## src/rtl/alu_issue_queue.sv

```systemverilog
// Issue queue in front of the 8-bit power ALU: FIFO of {opcode, A, B}, settle-timed
// issue to the datapath, and a valid/ready result port. Optional stats: ALU_ISSUE_QUEUE_STATS_EN.
module alu_issue_queue #(
  parameter int WIDTH  = 8,
  parameter int DEPTH  = 4,
  parameter int SETTLE = 2
) (
  input  logic                    clk,
  input  logic                    rst_n,
  input  logic                    in_valid,
  output logic                    in_ready,
  input  logic [3:0]              in_opcode,
  input  logic [WIDTH-1:0]        in_a,
  input  logic [WIDTH-1:0]        in_b,
  output logic [3:0]              alu_opcode,
  output logic [WIDTH-1:0]        alu_a,
  output logic [WIDTH-1:0]        alu_b,
  input  logic [WIDTH-1:0]        alu_result,
  output logic                    out_valid,
  input  logic                    out_ready,
  output logic [WIDTH-1:0]        out_result,
  output logic [3:0]              out_opcode,
  output logic                    busy,
  output logic [$clog2(DEPTH):0]  count
`ifdef ALU_ISSUE_QUEUE_STATS_EN
  ,
  output logic [15:0]             issued,
  output logic [15:0]             stall
`endif
);

  localparam int PW = $clog2(DEPTH);
  localparam int CW = PW + 1;
  localparam int EW = 4 + 2 * WIDTH;
  localparam int SW = (SETTLE > 1) ? $clog2(SETTLE) : 1;
  localparam logic [CW-1:0] FULL_COUNT  = CW'(DEPTH);
  localparam logic [SW-1:0] SETTLE_LOAD = SW'(SETTLE - 1);

  typedef enum logic [1:0] {S_IDLE, S_WAIT, S_DONE} state_t;

  logic [EW-1:0]    mem_reg [DEPTH];
  logic [PW-1:0]    wr_ptr_reg, rd_ptr_reg;
  logic [CW-1:0]    count_reg, count_next;
  state_t           state_reg, state_next;
  logic [SW-1:0]    settle_reg, settle_next;
  logic [3:0]       alu_opcode_reg, out_opcode_reg;
  logic [WIDTH-1:0] alu_a_reg, alu_b_reg, out_result_reg;
  logic [EW-1:0]    head;
  logic             push, pop, capture;

  assign in_ready = (count_reg < FULL_COUNT);
  assign push     = in_valid && in_ready;
  assign head     = mem_reg[rd_ptr_reg];

  // Storage has no reset: occupancy is tracked by the pointers and count alone.
  always_ff @(posedge clk) begin
    if (push) mem_reg[wr_ptr_reg] <= {in_opcode, in_a, in_b};
  end

  always_comb begin
    state_next  = state_reg;
    settle_next = settle_reg;
    pop         = 1'b0;
    capture     = 1'b0;
    case (state_reg)
      S_IDLE: begin
        if (count_reg != '0) begin
          pop         = 1'b1;
          settle_next = SETTLE_LOAD;
          state_next  = S_WAIT;
        end
      end
      S_WAIT: begin
        if (settle_reg == '0) begin
          capture    = 1'b1;
          state_next = S_DONE;
        end else begin
          settle_next = settle_reg - 1'b1;
        end
      end
      S_DONE: begin
        if (out_ready) state_next = S_IDLE;
      end
      default: state_next = S_IDLE;
    endcase
  end

  always_comb begin
    count_next = count_reg;
    case ({push, pop})
      2'b10:   count_next = count_reg + 1'b1;
      2'b01:   count_next = count_reg - 1'b1;
      default: count_next = count_reg;
    endcase
  end

  always_ff @(posedge clk or negedge rst_n) begin
    if (!rst_n) begin
      state_reg      <= S_IDLE;
      settle_reg     <= '0;
      count_reg      <= '0;
      wr_ptr_reg     <= '0;
      rd_ptr_reg     <= '0;
      alu_opcode_reg <= '0;
      alu_a_reg      <= '0;
      alu_b_reg      <= '0;
      out_result_reg <= '0;
      out_opcode_reg <= '0;
    end else begin
      state_reg  <= state_next;
      settle_reg <= settle_next;
      count_reg  <= count_next;
      if (push) wr_ptr_reg <= wr_ptr_reg + 1'b1;
      if (pop) begin
        rd_ptr_reg     <= rd_ptr_reg + 1'b1;
        alu_opcode_reg <= head[EW-1 -: 4];
        alu_a_reg      <= head[2*WIDTH-1 -: WIDTH];
        alu_b_reg      <= head[WIDTH-1:0];
      end
      // Sample the datapath only after alu_* has been held for SETTLE cycles.
      if (capture) begin
        out_result_reg <= alu_result;
        out_opcode_reg <= alu_opcode_reg;
      end
    end
  end

  assign alu_opcode = alu_opcode_reg;
  assign alu_a      = alu_a_reg;
  assign alu_b      = alu_b_reg;
  assign out_result = out_result_reg;
  assign out_opcode = out_opcode_reg;
  assign out_valid  = (state_reg == S_DONE);
  assign busy       = (state_reg != S_IDLE);
  assign count      = count_reg;

`ifdef ALU_ISSUE_QUEUE_STATS_EN
  logic [15:0] issued_reg, stall_reg;

  // issued wraps naturally; stall saturates so long stalls stay visible.
  always_ff @(posedge clk or negedge rst_n) begin
    if (!rst_n) begin
      issued_reg <= '0;
      stall_reg  <= '0;
    end else begin
      if (pop) issued_reg <= issued_reg + 16'd1;
      if (in_valid && !in_ready && (stall_reg != 16'hFFFF)) stall_reg <= stall_reg + 16'd1;
    end
  end

  assign issued = issued_reg;
  assign stall  = stall_reg;
`endif

endmodule

```

## config.mk

```make
export PLATFORM = ihp-sg13g2
export DESIGN_NAME = alu_issue_queue
export DESIGN_NICKNAME = d
export VERILOG_FILES = /design/src/rtl/alu_issue_queue.sv
export SDC_FILE = /design/constraint.sdc
export NUM_CORES = 1
export LEC_CHECK = 0
export BUFFER_PORTS_ARGS = -buffer_cell sg13g2_buf_2
export CORE_MARGIN = 20
export CORE_UTILIZATION = 50
export CTS_CLUSTER_DIAMETER = 80
export CTS_CLUSTER_SIZE = 6
export DETAILED_ROUTE_END_ITERATION = 10
export PLACE_DENSITY = 0.76
export REMOVE_ABC_BUFFERS = 1
export SETUP_SLACK_MARGIN = 0.15
export SKIP_LAST_GASP = 1
export SLEW_MARGIN = 10
export SYNTH_ARGS = -nofsm -noshare
export SYNTH_HDL_FRONTEND = slang
export SYNTH_SLANG_ARGS = --single-unit
```

## constraint.sdc

```tcl
create_clock -name clk -period 2.3 [get_ports clk]
set_input_delay 0 -clock clk [delete_from_list [all_inputs] [get_ports clk]]
set_output_delay 0 -clock clk [all_outputs]
set_load 0.02 [all_outputs]
```

==> run_results.csv, run 1 <==
group,metric,value,unit
die,fp.dieW,178,um
clocking,root_buffer,"buf_4",
grt,grt_pass1_wl,24400,um
critical_path,cp_num_buf_inv,2,
timing,holdWs,0.144,ns
critical_path,path_max_fanout,6,
final_layout,layout_commonest_cell,"dfrbpq_1",
timing,setup_ws,0.900,ns
critical_path,critPathTopFamily,"buffers and inverters",
critical_path,crit_path_start_kind,"flip-flop",
clocking,cts_htree_levels,5,
logic_synthesis,ys_seq_elements,122,
power_and_ir_drop,p_per_area,710,nW/um2
clocking,clk_pin_slew,0.03,ns
timing,slew-limit-headroom,0.865,
timing,min_period,1.40,ns
die,tapCellCount,0,
clocking,ctsResizeCount,0,
outcome,status,"finished with violations",
critical_path,worstPathArrival,1.70,ns
die,num_io_pins,70,
logic_synthesis,synthDistinctLibCells,27,
run,cap_violations,0,
critical_path,path_class,"reg2reg",
routing,num_vias,3105,
routing,drc_errors,0,
timing,fin_setup_tns,0,ns
timing,worst_pin_slew,0.337,ns
die,die_h,178,um
clocking,cts_tree,"built",
die,core_area,18200,um2
logic_synthesis,ys_seq_area_frac,0.629,
placement,gp_congestion,0.496,
timing,hold_viol,0,
logic_synthesis,netlist_instances,312,
clocking,numCtsBuffers,49,
grt,grtUsageTotal,0.0680,
grt,antenna_found_initial,0,
routing,routed_wl,15500,um
timing,finalSetupViolations,0,
critical_path,slowest_stage,"dlygate4sd3_1",
power_and_ir_drop,peakVddDrop,4.56,mV
die,initial_core_util,0.523,
critical_path,max_stage_delay,0.39,ns
final_layout,largest_register_ff_count,80,
clocking,cts.path.max_buffers,3,
routing,first_iter_violations,98,
logic_synthesis,syn_area,9500,um2
final_layout,syn2layout_area_growth,26.4,%
placement,io_buffers,69,
die,rows,35,
routing,drt-vias-per-instance,5.60,
clocking,clock_latency,0.42,ns
final_layout,n_antenna_cell,0,
timing,fmax,714,MHz
grt,grt_pass1_vias,3578,
routing,wl_per_cell,27.9,um
critical_path,end_kind,"flip-flop",
logic_synthesis,syn_area_per_cell,30.5,um2
power_and_ir_drop,p_leak,482,nW
final_layout,fin_nets,582,
final_layout,mostFrequentLayoutCells,"dfrbpq_1 (122), mux2_1 (109), tiehi (80), buf_2 (69), buf_4 (33)",
critical_path,crit_path_cell_trace,"inv_2 -> nand2_1 -> nor3_2 -> mux2_1 -> dlygate4sd3_1",
timing,drv_fanout,1,
grt,grt_overflow,0,
outcome,violations,"max-fanout violations",
timing,min_period_over_period,0.609,
final_layout,layout-drive-gt1-share,0.236,
timing,drv_slew,0,
logic_synthesis,ys_warn_count,1,
timing,clock_skew,0.00615,ns
timing,rsz0062_at_grt,"no",
placement,pre_cts_slack,0.971,ns
clocking,cts.sinks,122,
worst_hold_path,hold_path.class,"in2reg",
placement,hpwl,11200,um
grt,grt_max_degree,17,
critical_path,crit_required,2.60,ns
die,die_area,31600,um2
routing,postRouteAntennaNets,0,
routing,drtPass1Iterations,4,
[layout make-up]
class,instances,area (um2)
sequential,122,5980
clock buffer,49,856
inverter,2,12.7
tie,80,581
clock inverter,6,32.7
multi-input combinational,168,3220
fill,775,6150
timing repair buffer,127,1340
[logic make-up (layout without fill, tap and decap cells)]
kind of cell / Yosys count / after routing / share of synthesized area
compound gates: 7 / 7 / 0.00783
xor+xnor: 7 / 7 / 0.0107
buf+inv: 21 / 184 / 0.0315
flops: 122 / 122 / 0.629
mux: 132 / 132 / 0.295
other cells: 1 / 80 / 0.000764
simple gates: 22 / 22 / 0.0256
[timing repair]
action                    4_1_cts  5_1_grt
setup buffers                   0        0
hold endpoints to repair      102        0
hold buffers                   32        0
[report_power, final]
| group | total [mW] | internal (mW) | switching [mW] |
|---|---|---|---|
| clock network | 1.64 | 1.04 | 0.606 |
| logic | 2.20 | 1.37 | 0.826 |
| registers | 4.69 | 4.29 | 0.400 |
[final timing paths]
| kind | start | end | slack (ns) | cells past startpoint |
|---|---|---|---|---|
| max reg2reg | count[2]$_DFFE_PN0P_ | mem_reg[0][7]$_DFFE_PP_ | 0.90 | 5 |
| max in group asynchronous | rst_n | alu_a[3]$_DFFE_PN0P_ | 1.62 | 4 |
| min | alu_result[7] | out_result[7]$_DFFE_PN0P_ | 0.14 | 3 |
| max | count[2]$_DFFE_PN0P_ | mem_reg[0][7]$_DFFE_PP_ | 0.90 | 5 |
| min in group asynchronous | rst_n | alu_opcode[2]$_DFFE_PN0P_ | 0.17 | 2 |
| min reg2reg | alu_b[0]$_DFFE_PN0P_ | alu_b[0]$_DFFE_PN0P_ | 0.32 | 1 |
[through the flow]
| stage | area [um2] | util | total power, mW | std cells |
|---|---|---|---|---|
| after global placement | 10600 | 0.584 | 6.82 | 467 |
| after floorplan | 9790 | - | 6.26 | 372 |
| after detailed placement | 10600 | 0.584 | 6.90 | 467 |
| after global routing | 12000 | 0.662 | 8.91 | 554 |
| final | 12000 | 0.662 | 8.53 | 554 |
| after CTS | 12000 | 0.662 | 8.58 | 554 |
[per-layer routing]
layer | track usage | wire (um)
Metal2 | 0.162 | 8100
Metal3 | 0.115 | 7320
Metal4 | 0 | 58
Metal5 | 0 | 0
[worst register-to-register path, delay by kind of cell (launching register included)]
kind	cells	stage delay [ns]
and+or+nand+nor	2	0.35
muxes	1	0.23
DFF	1	0.25
buffers and inverters	2	0.46
[synthesized netlist by cell type]
cell | count | share of area
dfrbpq_1 | 122 | 0.63
mux2_1 | 109 | 0.21
mux4_1 | 20 | 0.080
buf_2 | 8 | 0.0076
buf_8 | 6 | 0.015
buf_4 | 4 | 0.0061
nor2_2 | 4 | 0.0046
o21ai_1 | 4 | 0.0038
xnor2_1 | 4 | 0.0061
a21o_1 | 3 | 0.0040
mux2_2 | 3 | 0.0063
nand2_1 | 3 | 0.0023
nand2b_1 | 3 | 0.0029
nor3_2 | 3 | 0.0052
xor2_1 | 3 | 0.0046
nand4_1 | 2 | 0.0023
and3_1 | 1 | 0.0013
dlygate4sd1_1 | 1 | 0.0015
inv_1 | 1 | 0.00057
inv_2 | 1 | 0.00076
nand2_2 | 1 | 0.0011
nand3b_1 | 1 | 0.0013
nor2b_1 | 1 | 0.00095
nor2b_2 | 1 | 0.0013
or2_1 | 1 | 0.00095
or3_1 | 1 | 0.0013
tiehi | 1 | 0.00076
Note: power is estimated with default switching activity, not from simulation.
==> run 2, diff against run 1 <==
--- a/config.mk
+++ b/config.mk
@@ -11,7 +11,7 @@
 export CTS_CLUSTER_DIAMETER = 80
 export CTS_CLUSTER_SIZE = 6
 export DETAILED_ROUTE_END_ITERATION = 10
-export PLACE_DENSITY = 0.76
+export PLACE_DENSITY = 0.79
 export REMOVE_ABC_BUFFERS = 1
 export SETUP_SLACK_MARGIN = 0.15
 export SKIP_LAST_GASP = 1
==> constraint.sdc (replaced) <==
create_clock -name clk -period 1.2 [get_ports clk]
set_input_delay 0 -clock clk [delete_from_list [all_inputs] [get_ports clk]]
set_output_delay 0 -clock clk [all_outputs]
set_load 0.02 [all_outputs]
==> run_results.csv, run 2 (synthesis gave the netlist of run 1 again) <==
group,metric,value,unit
outcome,status,"finished with violations",
outcome,violations,"max-fanout violations",
grt,grt_overflow,0,
timing,hold_viol,0,
grt,antenna_found_initial,0,
grt,grt_use_metal4,0.000866,
placement,io_buffers,69,
final_layout,layout-drive-gt1-share,0.282,
critical_path,end_kind,"flip-flop",
routing,postRouteAntennaNets,0,
run,cap_violations,0,
timing,min_period,0.987,ns
grt,grt_pass1_vias,3603,
grt,grt_pass1_wl,25500,um
critical_path,max_stage_delay,0.22,ns
timing,slew-limit-headroom,0.895,
power_and_ir_drop,power,16.8,mW
routing,wl_per_cell,28.8,um
critical_path,crit_required,1.51,ns
final_layout,layout.area.seq,5980,um2
placement,place_area,10800,um2
die,die_h,178,um
clocking,clk_pin_slew,0.04,ns
final_layout,fin_nets,602,
die,fp.dieW,178,um
power_and_ir_drop,p_per_area,1350,nW/um2
timing,drv_slew,0,
clocking,numCtsBuffers,49,
routing,num_vias,3204,
critical_path,ff2ff_path_depth,5,
placement,pre_cts_slack,0.0750,ns
worst_hold_path,hold_path.class,"in2reg",
critical_path,worstPathArrival,1.30,ns
final_layout,mostFrequentLayoutCells,"dfrbpq_1 (118), mux2_1 (109), tiehi (80), buf_2 (76), buf_4 (40)",
placement,gp_congestion,0.498,
final_layout,n_antenna_cell,0,
die,die_area,31600,um2
timing,rsz0062_at_grt,"yes",
routing,drc_errors,0,
grt,busiest_layer,"Metal2",
clocking,cts_tree,"built",
clocking,clock_latency,0.43,ns
die,tapCellCount,0,
final_layout,syn2layout_area_growth,30.7,%
routing,drtPass1Iterations,4,
worst_hold_path,hold_depth,3,
power_and_ir_drop,p_leak,467,nW
routing,first_iter_violations,80,
final_layout,fill_cells,748,
die,num_io_pins,70,
critical_path,path_max_fanout,7,
timing,clock_skew,0.00893,ns
timing,setup_ws,0.213,ns
critical_path,crit_path_start_kind,"flip-flop",
final_layout,layout_commonest_cell,"dfrbpq_1",
final_layout,multiInputGateArea,3220,um2
timing,fin_setup_tns,0,ns
grt,grt_util_metal3,0.118,
critical_path,crit_path_cell_trace,"inv_2 -> nand2_2 -> nor3_2 -> buf_4 -> mux2_1",
critical_path,path_class,"reg2reg",
final_layout,stdcell_count,574,
timing,min_period_over_period,0.822,
critical_path,slowest_stage,"dfrbpq_2",
grt,grtUsagemetal2,0.177,
clocking,cts.sinks,122,
timing,worst_pin_slew,0.265,ns
clocking,cts.path.max_buffers,3,
clocking,cts_htree_levels,5,
timing,fmax,1010,MHz
final_layout,largest_register_ff_count,80,
die,rows,35,
routing,drt-vias-per-instance,5.58,
timing,drv_fanout,1,
timing,finalSetupViolations,0,
grt,grt_max_degree,17,
routing,routed_wl,16500,um
grt,grtUsageTotal,0.0723,
placement,hpwl,11500,um
die,core_area,18200,um2
power_and_ir_drop,peakVddDrop,9.69,mV
clocking,root_buffer,"buf_4",
placement,post-place-cells,474,
die,initial_core_util,0.523,
final_layout,final_area,12400,um2
-- run 2: cell count changes in the layout (fill, tap and decap cells not counted) --
cell           change
buf_8             +12
buf_2              +7
buf_4              +7
buf_1              -5
dfrbpq_1           -4
dfrbpq_2           +4
dlygate4sd3_1      -1
nand2_1            -1
nand2_2            +1
-- run 2: cell type report --
cell class,instances,area share
Sequential cell,122,0.482
Multi-Input combinational cell,168,0.259
Timing Repair Buffer,147,0.139
Clock buffer,49,0.0689
Tie cell,80,0.0467
Clock inverter,6,0.00263
Inverter,2,0.00102
-- run 2: critical path, delay by kind of cell (launching register included) --
| kind | cells | cell delay, ns |
|---|---|---|
| AND/OR/NAND/NOR | 2 | 0.23 |
| multiplexers | 1 | 0.18 |
| buffers and inverters | 2 | 0.25 |
| flip-flops | 1 | 0.22 |
-- run 2: stage by stage --
stage	hold slack, ns	util
5_1_grt	0.107	0.684
3_3_place_gp	0.194	0.595
2_1_floorplan	0.0970	-
6_report	0.135	0.684
3_5_place_dp	0.191	0.595
4_1_cts	0.123	0.676
-- run 2: where the power goes --
part           switching [mW]  internal [mW]  total [mW]
registers               0.735           8.23        8.96
clock network            1.20           1.99        3.20
logic                    1.74           2.87        4.61
total                    3.68           13.1        16.8
-- run 2: timing repair --
| item | 4_1_cts | 5_1_grt |
|---|---|---|
| resized for setup | 4 | 9 |
| setup endpoints to repair | 71 | 99 |
| pin swaps | 3 | 3 |
| setup buffers | 5 | 9 |
| hold buffers | 31 | 0 |
| endpoints found under the hold margin | 104 | 0 |
-- run 2: metal layers --
layer / routed length [um] / vias to the layer above
Metal3: 7630 / 34
Metal5: 0 / -
Metal1: - / 1699
Metal4: 175 / 0
Metal2: 8700 / 1471
-- run 2: path summary, 6_finish.rpt --
path | start | endpoint | slack (ns)
worst min register to register | alu_b[0]$_DFFE_PN0P_ | alu_b[0]$_DFFE_PN0P_ | 0.32
worst max register to register | count[2]$_DFFE_PN0P_ | mem_reg[0][16]$_DFFE_PP_ | 0.21
max in group asynchronous | rst_n | alu_b[2]$_DFFE_PN0P_ | 0.57
worst min-delay path | alu_result[6] | out_result[6]$_DFFE_PN0P_ | 0.13
min in group asynchronous | rst_n | out_opcode[2]$_DFFE_PN0P_ | 0.18
worst max-delay path | count[2]$_DFFE_PN0P_ | mem_reg[0][16]$_DFFE_PP_ | 0.21
==> run 3, diff against run 2 <==
==> constraint.sdc (replaced) <==
create_clock -name clk -period 0.8 [get_ports clk]
set_input_delay 0 -clock clk [delete_from_list [all_inputs] [get_ports clk]]
set_output_delay 0 -clock clk [all_outputs]
set_load 0.02 [all_outputs]
==> run_results.csv, run 3 (synthesis gave the netlist of run 1 again) <==
group,metric,value,unit
outcome,status,"finished with violations",
outcome,violations,"max-fanout violations, negative setup slack",
timing,min_period_over_period,1.23,
timing,fmax,1010,MHz
die,fp.dieW,178,um
final_layout,syn2layout_area_growth,51.2,%
worst_hold_path,hold_path.class,"in2reg",
placement,place_area,11300,um2
critical_path,path_max_fanout,7,
routing,drtPass1Iterations,4,
routing,routed_wl,20000,um
routing,postRouteAntennaNets,0,
clocking,clk_pin_slew,0.04,ns
clocking,cts_tree,"built",
power_and_ir_drop,power,29.1,mW
die,rows,35,
clocking,cts.sinks,122,
timing,hold_viol,0,
die,tapCellCount,0,
timing,drv_slew,0,
critical_path,end_kind,"flip-flop",
timing,fin_setup_tns,-16.52,ns
power_and_ir_drop,peakVddDrop,23.7,mV
grt,antenna_found_initial,0,
final_layout,final_util,0.791,
grt,grt_max_degree,17,
power_and_ir_drop,p_leak,412,nW
timing,slew-limit-headroom,0.887,
grt,grt_util_metal3,0.121,
power_and_ir_drop,p_per_area,2030,nW/um2
routing,wl_per_cell,31.2,um
clocking,numCtsBuffers,49,
placement,hpwl,11800,um
grt,grt_pass1_vias,3853,
clocking,clock_latency,0.43,ns
critical_path,crit_path_start_kind,"flip-flop",
final_layout,layout_commonest_cell,"mux2_1",
final_layout,largest_register_ff_count,80,
final_layout,n_antenna_cell,0,
die,die_area,31600,um2
routing,drc_errors,0,
clocking,cts_htree_levels,5,
timing,min_period,0.988,ns
die,die_h,178,um
placement,post-place-cells,496,
critical_path,crit_required,1.11,ns
final_layout,mostFrequentLayoutCells,"mux2_1 (109), dfrbpq_1 (83), tiehi (80), buf_8 (79), buf_1 (59)",
grt,busiest_layer,"Metal2",
grt,grt_overflow,0,
grt,grt_use_metal4,0.00419,
routing,drt-vias-per-instance,5.58,
run,cap_violations,0,
placement,io_buffers,69,
final_layout,final_area,14400,um2
clocking,root_buffer,"buf_4",
final_layout,stdcell_count,640,
timing,worst_pin_slew,0.284,ns
timing,finalSetupViolations,125,
grt,grtUsagemetal2,0.225,
final_layout,fill_cells,573,
timing,rsz0062_at_grt,"yes",
die,initial_core_util,0.523,
grt,grtUsageTotal,0.0844,
final_layout,fin_nets,668,
placement,pre_cts_slack,-0.181,ns
timing,drv_fanout,1,
die,num_io_pins,70,
timing,setup_ws,-0.188,ns
timing,holdWs,0.141,ns
routing,num_vias,3568,
critical_path,worstPathArrival,1.30,ns
grt,grt_pass1_wl,29400,um
critical_path,path_class,"reg2reg",
die,core_area,18200,um2
clocking,cts.path.max_buffers,3,
placement,gp_congestion,0.500,
timing,clock_skew,0.0119,ns
final_layout,layout-drive-gt1-share,0.355,
routing,first_iter_violations,126,
## run 3: final cells by class
type | count | area, um2 | area share
timing repair buffer | 213 | 3600 | 0.251
sequential | 122 | 6050 | 0.421
inverter | 2 | 16.3 | 0.00114
clock buffer | 49 | 856 | 0.0596
tie | 80 | 581 | 0.0404
clock inverter | 6 | 32.7 | 0.00227
multi-input combinational | 168 | 3230 | 0.225
## run 3: worst paths after layout
path | to | slack, ns | depth (start not counted) | startpoint
min in group asynchronous | out_result[2]$_DFFE_PN0P_ | 0.20 | 2 | rst_n
min reg2reg | wr_ptr_reg[1]$_DFFE_PN0P_ | 0.29 | 1 | wr_ptr_reg[1]$_DFFE_PN0P_
min | out_result[0]$_DFFE_PN0P_ | 0.14 | 3 | alu_result[0]
max reg2reg | mem_reg[0][18]$_DFFE_PP_ | -0.19 | 6 | count[2]$_DFFE_PN0P_
max in group asynchronous | alu_b[0]$_DFFE_PN0P_ | 0.23 | 3 | rst_n
max | mem_reg[0][18]$_DFFE_PP_ | -0.19 | 6 | count[2]$_DFFE_PN0P_
## run 3: where the power goes
| group | switching [mW] | internal [mW] | total [mW] |
|---|---|---|---|
| combinational | 3.33 | 7.12 | 10.5 |
| sequential | 1.31 | 12.5 | 13.8 |
| clock | 1.89 | 2.99 | 4.88 |
## run 3: critical path, stage by stage, from the launching register on
cell and delay, ns:
dfrbpq_2 0.22, inv_4 0.04, nand2_2 0.07, nor3_2 0.13, buf_8 0.14, buf_1 0.10
mux2_1 0.17
## run 3: metal layers
| metal | share of wire | vias to the layer above | routed length [um] |
|---|---|---|---|
| Metal1 | - | 1836 | - |
| Metal3 | 0.41 | 63 | 8120 |
| Metal5 | 0 | - | 0 |
| Metal2 | 0.57 | 1669 | 11400 |
| Metal4 | 0.025 | 0 | 504 |
## run 3: repair_timing
action / CTS / global route
resized for setup: 113 / 27
hold buffers: 31 / 0
setup buffers: 40 / 18
endpoints found under the setup margin: 160 / 160
pin swaps: 7 / 5
hold endpoints to repair: 112 / 0
